File: src/rtl/ram_arbiter_pkg.sv
// Shared definitions for the RAM arbiter: width codes, FSM state encoding,
// owner codes and the address range check.
package ram_arbiter_pkg;

   // RAM access width codes, as presented on d_width / ram_width
   localparam logic [1:0] RAM_WIDTH64 = 2'd0;
   localparam logic [1:0] RAM_WIDTH32 = 2'd1;
   localparam logic [1:0] RAM_WIDTH16 = 2'd2;
   localparam logic [1:0] RAM_WIDTH8  = 2'd3;

   // Arbiter FSM state encoding
   localparam logic [1:0] ARB_IDLE    = 2'd0;
   localparam logic [1:0] ARB_ISSUE   = 2'd1;
   localparam logic [1:0] ARB_CAPTURE = 2'd2;
   localparam logic [1:0] ARB_DONE    = 2'd3;

   // Current owner of the RAM
   localparam logic [1:0] OWN_NONE = 2'd0;
   localparam logic [1:0] OWN_I    = 2'd1;
   localparam logic [1:0] OWN_D    = 2'd2;

   // An access faults when its word index, or the word after it that the
   // RAM also reads, lies past the last RAM word.
   function automatic logic addr_fault(input logic [60:0] word_idx,
                                       input logic [60:0] last_ok_word);
      return word_idx > last_ok_word;
   endfunction

endpackage

File: src/rtl/ram_arbiter_rr_arb2.sv
// Two-requester round-robin arbiter. The pointer selects the tie winner
// (0 = data port, 1 = fetch port) and flips to the loser on each accept.
module rr_arb2 #(
   parameter bit RESET_PTR = 1'b0
) (
   input  logic clk,
   input  logic rst_n,
   input  logic req_d,
   input  logic req_i,
   input  logic accept,
   output logic gnt_d,
   output logic gnt_i
);

   logic rr_ptr;

   // Grant the sole requester, or the pointer's choice on a tie
   always_comb begin
      gnt_d = req_d & (~req_i | ~rr_ptr);
      gnt_i = req_i & (~req_d |  rr_ptr);
   end

   // After every accepted grant, favour the other port next time
   always_ff @(posedge clk or negedge rst_n) begin
      if (!rst_n) begin
         rr_ptr <= RESET_PTR;
      end else if (accept) begin
         if (gnt_d)
            rr_ptr <= 1'b1;
         else if (gnt_i)
            rr_ptr <= 1'b0;
      end
   end

endmodule

File: src/rtl/ram_arbiter.sv
// Shares a single-port registered-read RAM between the instruction fetch
// port and the data load/store port. One access in flight at a time:
// IDLE -> ISSUE (ram_cs) -> CAPTURE (read data valid) -> DONE (ack).
module ram_arbiter
   import ram_arbiter_pkg::*;
#(
   parameter int unsigned RAM_BYTES = 65536,
   parameter int unsigned RESET_PTR = 0
) (
   input  logic        clk,
   input  logic        rst_n,
   input  logic        i_req,
   input  logic [63:0] i_addr,
   output logic        i_ack,
   output logic        i_err,
   output logic [63:0] i_rdata,
   input  logic        d_req,
   input  logic        d_we,
   input  logic [63:0] d_addr,
   input  logic [63:0] d_wdata,
   input  logic [1:0]  d_width,
   output logic        d_ack,
   output logic        d_err,
   output logic [63:0] d_rdata,
   output logic        ram_cs,
   output logic        ram_we,
   output logic [63:0] ram_addr,
   output logic [63:0] ram_wdata,
   output logic [1:0]  ram_width,
   input  logic [63:0] ram_rdata
);

   // Highest word index whose successor word still exists in the RAM
   localparam logic [60:0] LAST_OK_WORD = 61'(RAM_BYTES / 8 - 2);

   logic [1:0]  state;
   logic [1:0]  owner;
   logic        err_q;
   logic        op_we;

   logic        accept;
   logic        gnt_d;
   logic        gnt_i;
   logic [63:0] gnt_addr;
   logic        gnt_fault;

   rr_arb2 #(
      .RESET_PTR (RESET_PTR != 0)
   ) u_rr (
      .clk    (clk),
      .rst_n  (rst_n),
      .req_d  (d_req),
      .req_i  (i_req),
      .accept (accept),
      .gnt_d  (gnt_d),
      .gnt_i  (gnt_i)
   );

   // Grant decode and range check for the request being accepted in IDLE
   always_comb begin
      accept    = (state == ARB_IDLE) & (i_req | d_req);
      gnt_addr  = gnt_d ? d_addr : i_addr;
      gnt_fault = addr_fault(gnt_addr[63:3], LAST_OK_WORD);
   end

   // Access sequencer: latch the granted request and step through the RAM timing
   always_ff @(posedge clk or negedge rst_n) begin
      if (!rst_n) begin
         state     <= ARB_IDLE;
         owner     <= OWN_NONE;
         err_q     <= 1'b0;
         op_we     <= 1'b0;
         ram_addr  <= '0;
         ram_wdata <= '0;
         ram_width <= RAM_WIDTH64;
      end else begin
         case (state)
            ARB_IDLE: begin
               if (accept) begin
                  owner <= gnt_d ? OWN_D : OWN_I;
                  if (gnt_fault) begin
                     err_q <= 1'b1;
                     op_we <= 1'b0;
                     state <= ARB_DONE;
                  end else begin
                     err_q     <= 1'b0;
                     op_we     <= gnt_d & d_we;
                     ram_addr  <= gnt_addr;
                     ram_wdata <= gnt_d ? d_wdata : '0;
                     ram_width <= gnt_d ? d_width : RAM_WIDTH64;
                     state     <= ARB_ISSUE;
                  end
               end
            end
            ARB_ISSUE: begin
               state <= ARB_CAPTURE;
            end
            ARB_CAPTURE: begin
               state <= ARB_DONE;
            end
            default: begin
               owner <= OWN_NONE;
               err_q <= 1'b0;
               op_we <= 1'b0;
               state <= ARB_IDLE;
            end
         endcase
      end
   end

   // Read-data holding registers, loaded only at the end of a read's CAPTURE cycle
   always_ff @(posedge clk or negedge rst_n) begin
      if (!rst_n) begin
         i_rdata <= '0;
         d_rdata <= '0;
      end else if (state == ARB_CAPTURE && !op_we) begin
         if (owner == OWN_I)
            i_rdata <= ram_rdata;
         else if (owner == OWN_D)
            d_rdata <= ram_rdata;
      end
   end

   // RAM strobes and per-port completion decoded from the FSM state
   always_comb begin
      ram_cs = (state == ARB_ISSUE);
      ram_we = ram_cs & op_we;
      i_ack  = (state == ARB_DONE) & (owner == OWN_I);
      d_ack  = (state == ARB_DONE) & (owner == OWN_D);
      i_err  = i_ack & err_q;
      d_err  = d_ack & err_q;
   end

endmodule

File: config.mk
export PLATFORM = ihp-sg13g2
export DESIGN_NAME = ram_arbiter
export DESIGN_NICKNAME = d
export VERILOG_FILES = /design/src/rtl/ram_arbiter_pkg.sv /design/src/rtl/ram_arbiter_rr_arb2.sv /design/src/rtl/ram_arbiter.sv
export SDC_FILE = /design/constraint.sdc
export NUM_CORES = 1
export LEC_CHECK = 0
export ABC_AREA = 1
export BUFFER_PORTS_ARGS = -buffer_cell sg13g2_buf_2
export CORE_UTILIZATION = 45
export DETAILED_ROUTE_END_ITERATION = 7
export PLACE_DENSITY = 0.83
export SLEW_MARGIN = 20
export SYNTH_ARGS = -nofsm -noshare
export SYNTH_HDL_FRONTEND = slang
export SYNTH_HIERARCHICAL = 1
export SYNTH_SLANG_ARGS = --single-unit
File: constraint.sdc
create_clock -name clk -period 1.5 [get_ports clk]
set_clock_uncertainty 0.2 [all_clocks]
set_input_delay 0.075 -clock clk [delete_from_list [all_inputs] [get_ports clk]]
set_output_delay 0.075 -clock clk [all_outputs]
set_load 0.02 [all_outputs]
==> reports/metrics.cfg, run 1 <==
[placement]
place_congestion=0.650
portBuffers=526
placed_cell_area_sq_um=28300
place_hpwl_um=49600

[timing]
setup_tns_ns=-58.74
fin_crit_sh_pct=132
timing.fmax_ghz=0.504
worst_slew_pin_slew_ns=0.255
rsz0062_at_grt=true
timing.final.max_slew_violations=0
drv_fanout=0
slew_headroom_pct=89.8
finalHoldViolCount=1
min_period_ns=1.98
setup_viol=133
fin_hold_ws_ns=-0.0430
setup_ws_ns=-0.482

[drt]
initialDrtViolationCount=1256
metal3_length_um=31100
drt-metal2-wl_um=37200
antenna_left=0
vias_per_cell=6.20
drtPass1Iterations=4
wl_metal4_um=7460
drc=0
route.vias.total=14000
wirelength_um=76100
wl_per_cell_um=33.8

[setup_path]
criticalPathCategory=reg2reg
cp.arrival_ns=1.94
startpoint_type=register
cp_max_fo=8
worstReg2RegStart=u_rr/rr_ptr$_DFFE_PN0P_
end_kind=register
cp.required_ns=1.46
startpoint=u_rr/rr_ptr$_DFFE_PN0P_

[cells_and_area]
layout_common_cells=buf_2, nand2_1, dfrbpq_1
diodes=0
area_delta_synth_final_pct=54.2
final_common_cell=buf_2
stdcell_area_sq_um=34500
drive_above_1_share_pct=38.2
final_nets=2510

[power_and_ir_drop]
p_clk_share_pct=25.8
ir_drop_mv=36.2
power.internal_mw=18.9
p_leak_nw=1300
p_seq_share_pct=49.9
power.density_nw_per_um2=747
p_sw_mw=6.91
comb_power_share_pct=24.3
switching_share_pct=26.8
power_mw=25.8

[grt]
track_usage_pct=14.3
gr-total-overflow=0
grt_pass1_wl_um=108000
grt_max_degree=9
antenna_found_initial=0
grt_pass1_vias=13400

[outcome]
violations=negative hold slack, negative setup slack
status=finished with violations

[clocking]
cts_root_buffer=buf_8
insertion_delay_ns=0.30
cts_buffers=43
htree_levels=3
cts_tree=done
numClockSinks=265
clkTransAtPathRegs_ns=0.03
cts_buffer_depth=3
postCtsHoldBufs=165

[die]
io_pins=527
fp-row-count=58
core-area_sq_um=48700
start_util_pct=45.9
fp.dieH_um=258
die_x_um=258
tap_cells=0
die_area_sq_um=66600

[yosys]
postSynthCellCount=1352
syn-num-nets=1615
syn_avg_cell_area_sq_um=16.5
ys.warnings.count=4
syn_area_sq_um=22400

[job]
drv_cap=0

[worst_hold_path]
hp-class=in2reg
worstHoldStart=i_addr[4]

-- state kept, by name (all words and copies together) (netlist names), 2 cells and up --
name       flops
ram_addr      64
state          2
ram_width      2
i_rdata       64
d_rdata       64
owner          2
ram_wdata     64
-- power by group through the flow --
stage / Clock, mW / Sequential [mW] / Combinational (mW)
after detailed placement: 0 / 12.7 / 5.32
after floorplan: 0 / 13.6 / 1.80
final: 6.66 / 12.9 / 6.27
after global placement: 0 / 12.7 / 5.13
after global routing: 6.89 / 12.9 / 6.65
after CTS: 6.56 / 12.7 / 5.86
-- through the flow --
stage / worst slack, ns / std cells / hold slack, ns / utilization (%)
after floorplan: -0.128 / 1352 / -0.0280 / -
after global placement: -0.432 / 2023 / 0.0488 / 58.0
after detailed placement: -0.568 / 2025 / 0.0486 / 58.1
after CTS: -0.401 / 2247 / -0.0549 / 69.9
after global routing: -0.611 / 2253 / -0.0430 / 70.8
final: -0.482 / 2253 / -0.0430 / 70.8
-- routing by layer --
metal   share of wire [%]  up-vias  global-route usage, %
Metal4                9.8       46                   2.33
Metal5               0.47        -                 0.0736
Metal3                 41      973                   20.6
Metal2                 49     6664                   36.1
Metal1                  -     6276                      -
-- what timing repair did --
action                                 in CTS  in global routing
endpoints found under the hold margin     220                  1
setup endpoints to repair                 135                168
pin swaps                                  36                 19
cloned                                      0                  0
resized for setup                         101                 68
setup buffers                               8                  6
-- path summary, 6_finish.rpt --
path,cells after the start,to,slack (ns)
max reg2reg,18,ram_addr[34]$_DFFE_PN0P_,-0.48
min reg2reg,1,ram_addr[26]$_DFFE_PN0P_,0.07
max in group asynchronous,4,d_rdata[4]$_DFFE_PN0P_,0.36
min,6,ram_addr[4]$_DFFE_PN0P_,-0.04
min in group asynchronous,2,d_rdata[34]$_DFFE_PN0P_,0.25
max,18,ram_addr[34]$_DFFE_PN0P_,-0.48
-- critical path: stages (launching register included) --
cell,delay (ns)
dfrbpq_2,0.18
a21oi_2,0.10
buf_8,0.13
buf_1,0.09
buf_8,0.08
buf_1,0.08
nand2_1,0.06
nand2_1,0.06
nand2_1,0.06
nor2_1,0.07
nand2_1,0.07
nor2_2,0.08
nor2_2,0.06
nand3_1,0.08
buf_8,0.13
inv_16,0.05
buf_8,0.08
buf_16,0.07
nor2b_1,0.09
-- final cells by class --
type                            count  area (sq um)
Fill cell                        1857         14200
Sequential cell                   265         13000
Timing Repair Buffer              941         11100
Multi-Input combinational cell    850          7480
Clock buffer                       50          2070
Inverter                          146           844
Clock inverter                      1          5.44
Note: power is estimated with default switching activity, not from simulation.
==> run 2: changes to the inputs <==
Settings changed: PLACE_DENSITY 0.83 to 0.8.
Clock period 1.5 ns to 2.23 ns, I/O delays scaled along.
==> reports/metrics.cfg, run 2 (synthesized netlist as in run 1, its figures left out) <==
[drt]
vias_per_cell=5.95
wirelength_um=71100
initialDrtViolationCount=1115
route.vias.total=13200
antenna_left=0
drtPass1Iterations=5
wl_per_cell_um=32.2
drc=0

[grt]
grt_pass1_wl_um=102000
track_usage_pct=13.5
grt_pass1_vias=13000
gr-total-overflow=0
antenna_found_initial=0
grt_max_degree=9

[cells_and_area]
diodes=0
area_delta_synth_final_pct=45.3
final_nets=2468
stdcell_area_sq_um=32500
drive_above_1_share_pct=32.8
layout_common_cells=buf_2, nand2_1, dfrbpq_1
final_common_cell=buf_2
seq_area_sq_um=13000
multi_input_area_sq_um=7240
fill_cells=2092

[clocking]
clkTransAtPathRegs_ns=0.03
htree_levels=3
cts_buffers=43
cts_tree=done
numClockSinks=265
insertion_delay_ns=0.30
cts_root_buffer=buf_8
cts_buffer_depth=3

[timing]
rsz0062_at_grt=false
slew_headroom_pct=82.3
fin_crit_sh_pct=95.1
worst_slew_pin_slew_ns=0.444
min_period_ns=2.12
timing.fmax_ghz=0.472
drv_fanout=0
finalHoldViolCount=0
setup_viol=0
timing.final.max_slew_violations=0

[power_and_ir_drop]
power_mw=17.0
power.density_nw_per_um2=523
ir_drop_mv=14.3
p_leak_nw=1340

[setup_path]
path_cells=a21oi_2 > buf_8 > inv_8 > buf_1 > nand2_1 > nand2_1 > nor2_1 > nand2_1 > nor2_2 > nand2_2 > nor2_2 > buf_1 > buf_8 > buf_1 > buf_4 > nand4_1 > nand2_1
cp.arrival_ns=2.09
crit_path_max_incr_delay_ns=0.20
crit_slowest_cell=dfrbpq_2
reg2reg_to=ram_wdata[7]$_DFFE_PN0P_
startpoint_type=register
end_kind=register
worstReg2RegStart=u_rr/rr_ptr$_DFFE_PN0P_
r2r_setup_slack_ns=0.11
cp.required_ns=2.20
criticalPathCategory=reg2reg
cp_max_fo=8
reg2regPathDepth=17
cp_common_cell=nand2_1
startpoint=u_rr/rr_ptr$_DFFE_PN0P_

[placement]
place_congestion=0.658
placed_cell_area_sq_um=27600
place_hpwl_um=49500
portBuffers=526

[die]
tap_cells=0
fp-row-count=58
fp.dieH_um=258
io_pins=527
die_area_sq_um=66600
core-area_sq_um=48700
die_x_um=258
start_util_pct=45.9

[outcome]
status=finished clean

[worst_hold_path]
min_path_cells=7
worstHoldStart=i_req
whs_endpoint=ram_wdata[13]$_DFFE_PN0P_
hp-class=in2reg

[job]
drv_cap=0

run 2: cell types whose count changed in the layout (fill, tap and decap cells not counted), moves of 24 or more:
cell     previous run  this run
nand2_1           381       416
nand2_2           118        83
buf_1             127       153
buf_16             66        41
buf_8              50        26
run 2: area by class of cell:
type	count	area share (%)
Sequential cell	265	39.9
Timing Repair Buffer	899	28.9
Multi-Input combinational cell	850	22.3
Clock buffer	50	6.37
Inverter	146	2.52
Clock inverter	1	0.0167
run 2: how the worst max path moves through the flow:
stage / to / slack (ns) / depth (start not counted)
after floorplan: ram_wdata[10]$_DFFE_PN0P_ / 0.55 / 18
after global placement: ram_addr[32]$_DFFE_PN0P_ / 0.05 / 17
after detailed placement: ram_addr[1]$_DFFE_PN0P_ / -0.33 / 18
after CTS: ram_addr[37]$_DFFE_PN0P_ / 0.003 / 17
after global routing: ram_wdata[33]$_DFFE_PN0P_ / 0.004 / 15
final: ram_wdata[7]$_DFFE_PN0P_ / 0.11 / 17
run 2: stage by stage:
stage / hold WS, ns / worst slack (ns) / util (%) / TNS, ns / std cells
final: 0.0158 / 0.109 / 66.7 / 0 / 2211
after global routing: 0.0130 / 0.00381 / 66.7 / 0 / 2211
after CTS: 0.00615 / 0.00291 / 66.5 / 0 / 2209
after detailed placement: 0.0652 / -0.330 / 56.6 / -3.19 / 1992
after global placement: 0.0649 / 0.0536 / 56.6 / 0 / 1989
after floorplan: 0.00851 / 0.547 / - / 0 / 1352
run 2: worst max-delay path, delay by kind of cell, from the launching register on:
kind / cells / cell delay (ns)
buffers and inverters: 7 / 0.74
AND/OR/NAND/NOR: 9 / 0.75
AO/OA/AOI/OAI: 1 / 0.11
flip-flops: 1 / 0.20
run 2: layer usage:
metal	vias to the layer above	track usage (%)	wire length (um)
Metal1	6167	-	-
Metal2	6207	33.0	34500
Metal3	764	20.7	30800
Metal4	28	1.46	5460
Metal5	-	0.137	365
run 2: timing repair:
action	4_1_cts	5_1_grt
pin swaps	1	6
setup buffers	1	2
endpoints found under the setup margin	23	131
hold buffers	166	0
resized for setup	4	33
hold endpoints to repair	213	0
run 2: where the power goes:
part           switching [mW]  total (mW)  internal (mW)
sequential              0.554        8.65           8.10
combinational            2.41        3.91           1.50
clock                    1.47        4.43           2.96
==> run 3: changes to the inputs <==
Settings changed: CORE_UTILIZATION 45 to 50, CTS_BUF_LIST from default to sg13g2_buf_4 sg13g2_buf_8 sg13g2_buf_16, PLACE_DENSITY 0.8 to 0.87.
==> reports/metrics.cfg, run 3 (synthesized netlist as in run 1, its figures left out) <==
[setup_path]
startpoint_type=input port
path_cells=dlygate4sd3_1 > buf_2 > inv_1 > a21oi_2 > buf_8 > buf_8 > buf_8 > buf_8 > o21ai_1 > nor2_2 > nand2_2 > nor2_2 > nand2_2 > nor2_2 > nand3_1 > buf_8 > inv_4 > buf_8 > buf_4 > nor2b_1
criticalPathCategory=in2reg
end_kind=register
reg2regPathDepth=19
cp_common_cell=buf_8
cp_num_buf_inv=11
crit_family=buffers and inverters
r2r_setup_slack_ns=0.12
cp_max_fo=8
reg2reg_to=ram_addr[54]$_DFFE_PN0P_
cp.required_ns=2.22
worstReg2RegStart=u_rr/rr_ptr$_DFFE_PN0P_
crit_slowest_cell=dlygate4sd3_1
startpoint=d_req
crit_path_max_incr_delay_ns=0.36
cp.arrival_ns=2.17

[die]
io_pins=527
fp-row-count=55
fp.dieH_um=247
tap_cells=0
die_x_um=247
start_util_pct=51.0
core-area_sq_um=43900
die_area_sq_um=60800

[drt]
wl_metal4_um=8010
wirelength_um=77600
route.vias.total=14000
wl_per_cell_um=35.1
vias_per_cell=6.32
metal3_length_um=33200
initialDrtViolationCount=1552
drtPass1Iterations=5
drc=0
drt-metal2-wl_um=36100
antenna_left=0

[grt]
grt_max_degree=9
gr-total-overflow=0
grt_use_metal4_pct=2.73
grt_use_metal3_pct=24.2
grt_pass1_vias=13400
grt_pass1_wl_um=112000
gr-max-usage-layer=Metal2
grtUsagemetal2_pct=39.9
track_usage_pct=16.2
antenna_found_initial=0

[clocking]
cts_tree=done
cts_buffer_depth=3
insertion_delay_ns=0.30
cts_buffers=43
clkTransAtPathRegs_ns=0.03
htree_levels=3
cts_root_buffer=buf_8
numClockSinks=265

[job]
drv_cap=0

[worst_hold_path]
min_path_cells=1
hp-class=reg2reg
whs_endpoint=ram_addr[28]$_DFFE_PN0P_
worstHoldStart=ram_addr[28]$_DFFE_PN0P_

[timing]
timing.fmax_ghz=0.458
setup_tns_ns=0
finalHoldViolCount=0
timing.final.max_slew_violations=0
fin_crit_sh_pct=98.0
drv_fanout=0
slew_headroom_pct=86.8
setup_viol=0
setup_ws_ns=0.0444
worst_slew_pin_slew_ns=0.332
min_period_ns=2.19

[placement]
dpl.cell_count=1990
place_congestion=0.638
place_ws_ns=-0.256
portBuffers=526
place_hpwl_um=50100

[power_and_ir_drop]
ir_drop_mv=6.81
power.density_nw_per_um2=535
power_mw=17.4
p_leak_nw=1070

[cells_and_area]
final_nets=2465
drive_above_1_share_pct=33.3
fin_util_pct=74.0
diodes=0
instances_no_fill=2208
layout_common_cells=buf_2, nand2_1, dfrbpq_1
final_common_cell=buf_2
area_delta_synth_final_pct=45.1

[outcome]
status=finished clean

[run 3: worst max-delay path by stage]
stage	endpoint	slack (ns)	cells past startpoint
2_1_floorplan	ram_wdata[10]$_DFFE_PN0P_	0.55	18
4_1_cts	ram_wdata[35]$_DFFE_PN0P_	0.01	19
5_1_grt	ram_wdata[29]$_DFFE_PN0P_	-0.03	20
3_3_place_gp	ram_addr[13]$_DFFE_PN0P_	0.04	17
3_5_place_dp	ram_addr[13]$_DFFE_PN0P_	-0.26	19
6_report	ram_addr[54]$_DFFE_PN0P_	0.04	20
[run 3: metal layers]
layer | vias to the layer above | share of wire (%)
Metal3 | 1050 | 43
Metal1 | 6179 | -
Metal2 | 6701 | 47
Metal4 | 25 | 10
Metal5 | - | 0.29
[run 3: per-stage QoR]
| step | hold WS, ns | cell area (sq um) |
|---|---|---|
| floorplan | 0.00851 | 22400 |
| global placement | 0.0651 | 27400 |
| detailed placement | 0.0664 | 27400 |
| CTS | 0.0748 | 32300 |
| global route | 0.0870 | 32500 |
| finish | 0.0705 | 32500 |
[run 3: worst register-to-register path, delay by kind of cell, from the launching register on]
kind / cells / stage delay, ns
buffers and inverters: 9 / 0.83
AO/OA/AOI/OAI: 1 / 0.10
AND/OR/NAND/NOR: 9 / 0.65
flip-flops: 1 / 0.21
[run 3: area by class of cell]
type	instances	area, sq um
Timing Repair Buffer	896	9350
Clock inverter	1	5.44
Clock buffer	50	2070
Multi-Input combinational cell	850	7240
Sequential cell	265	13000
Fill cell	1594	11400
Inverter	146	820
[run 3: power by group]
group	internal [mW]	switching, mW	total (mW)
Clock	2.96	1.55	4.51
Sequential	8.10	0.626	8.72
Combinational	1.50	2.63	4.13
Total	12.6	4.80	17.4
[run 3: repair_timing]
| action | in CTS | in global routing |
|---|---|---|
| endpoints found under the hold margin | 218 | 0 |
| setup buffers | 0 | 1 |
| pin swaps | 1 | 9 |
| resized for setup | 21 | 38 |
| setup endpoints to repair | 128 | 127 |
| hold buffers | 167 | 0 |
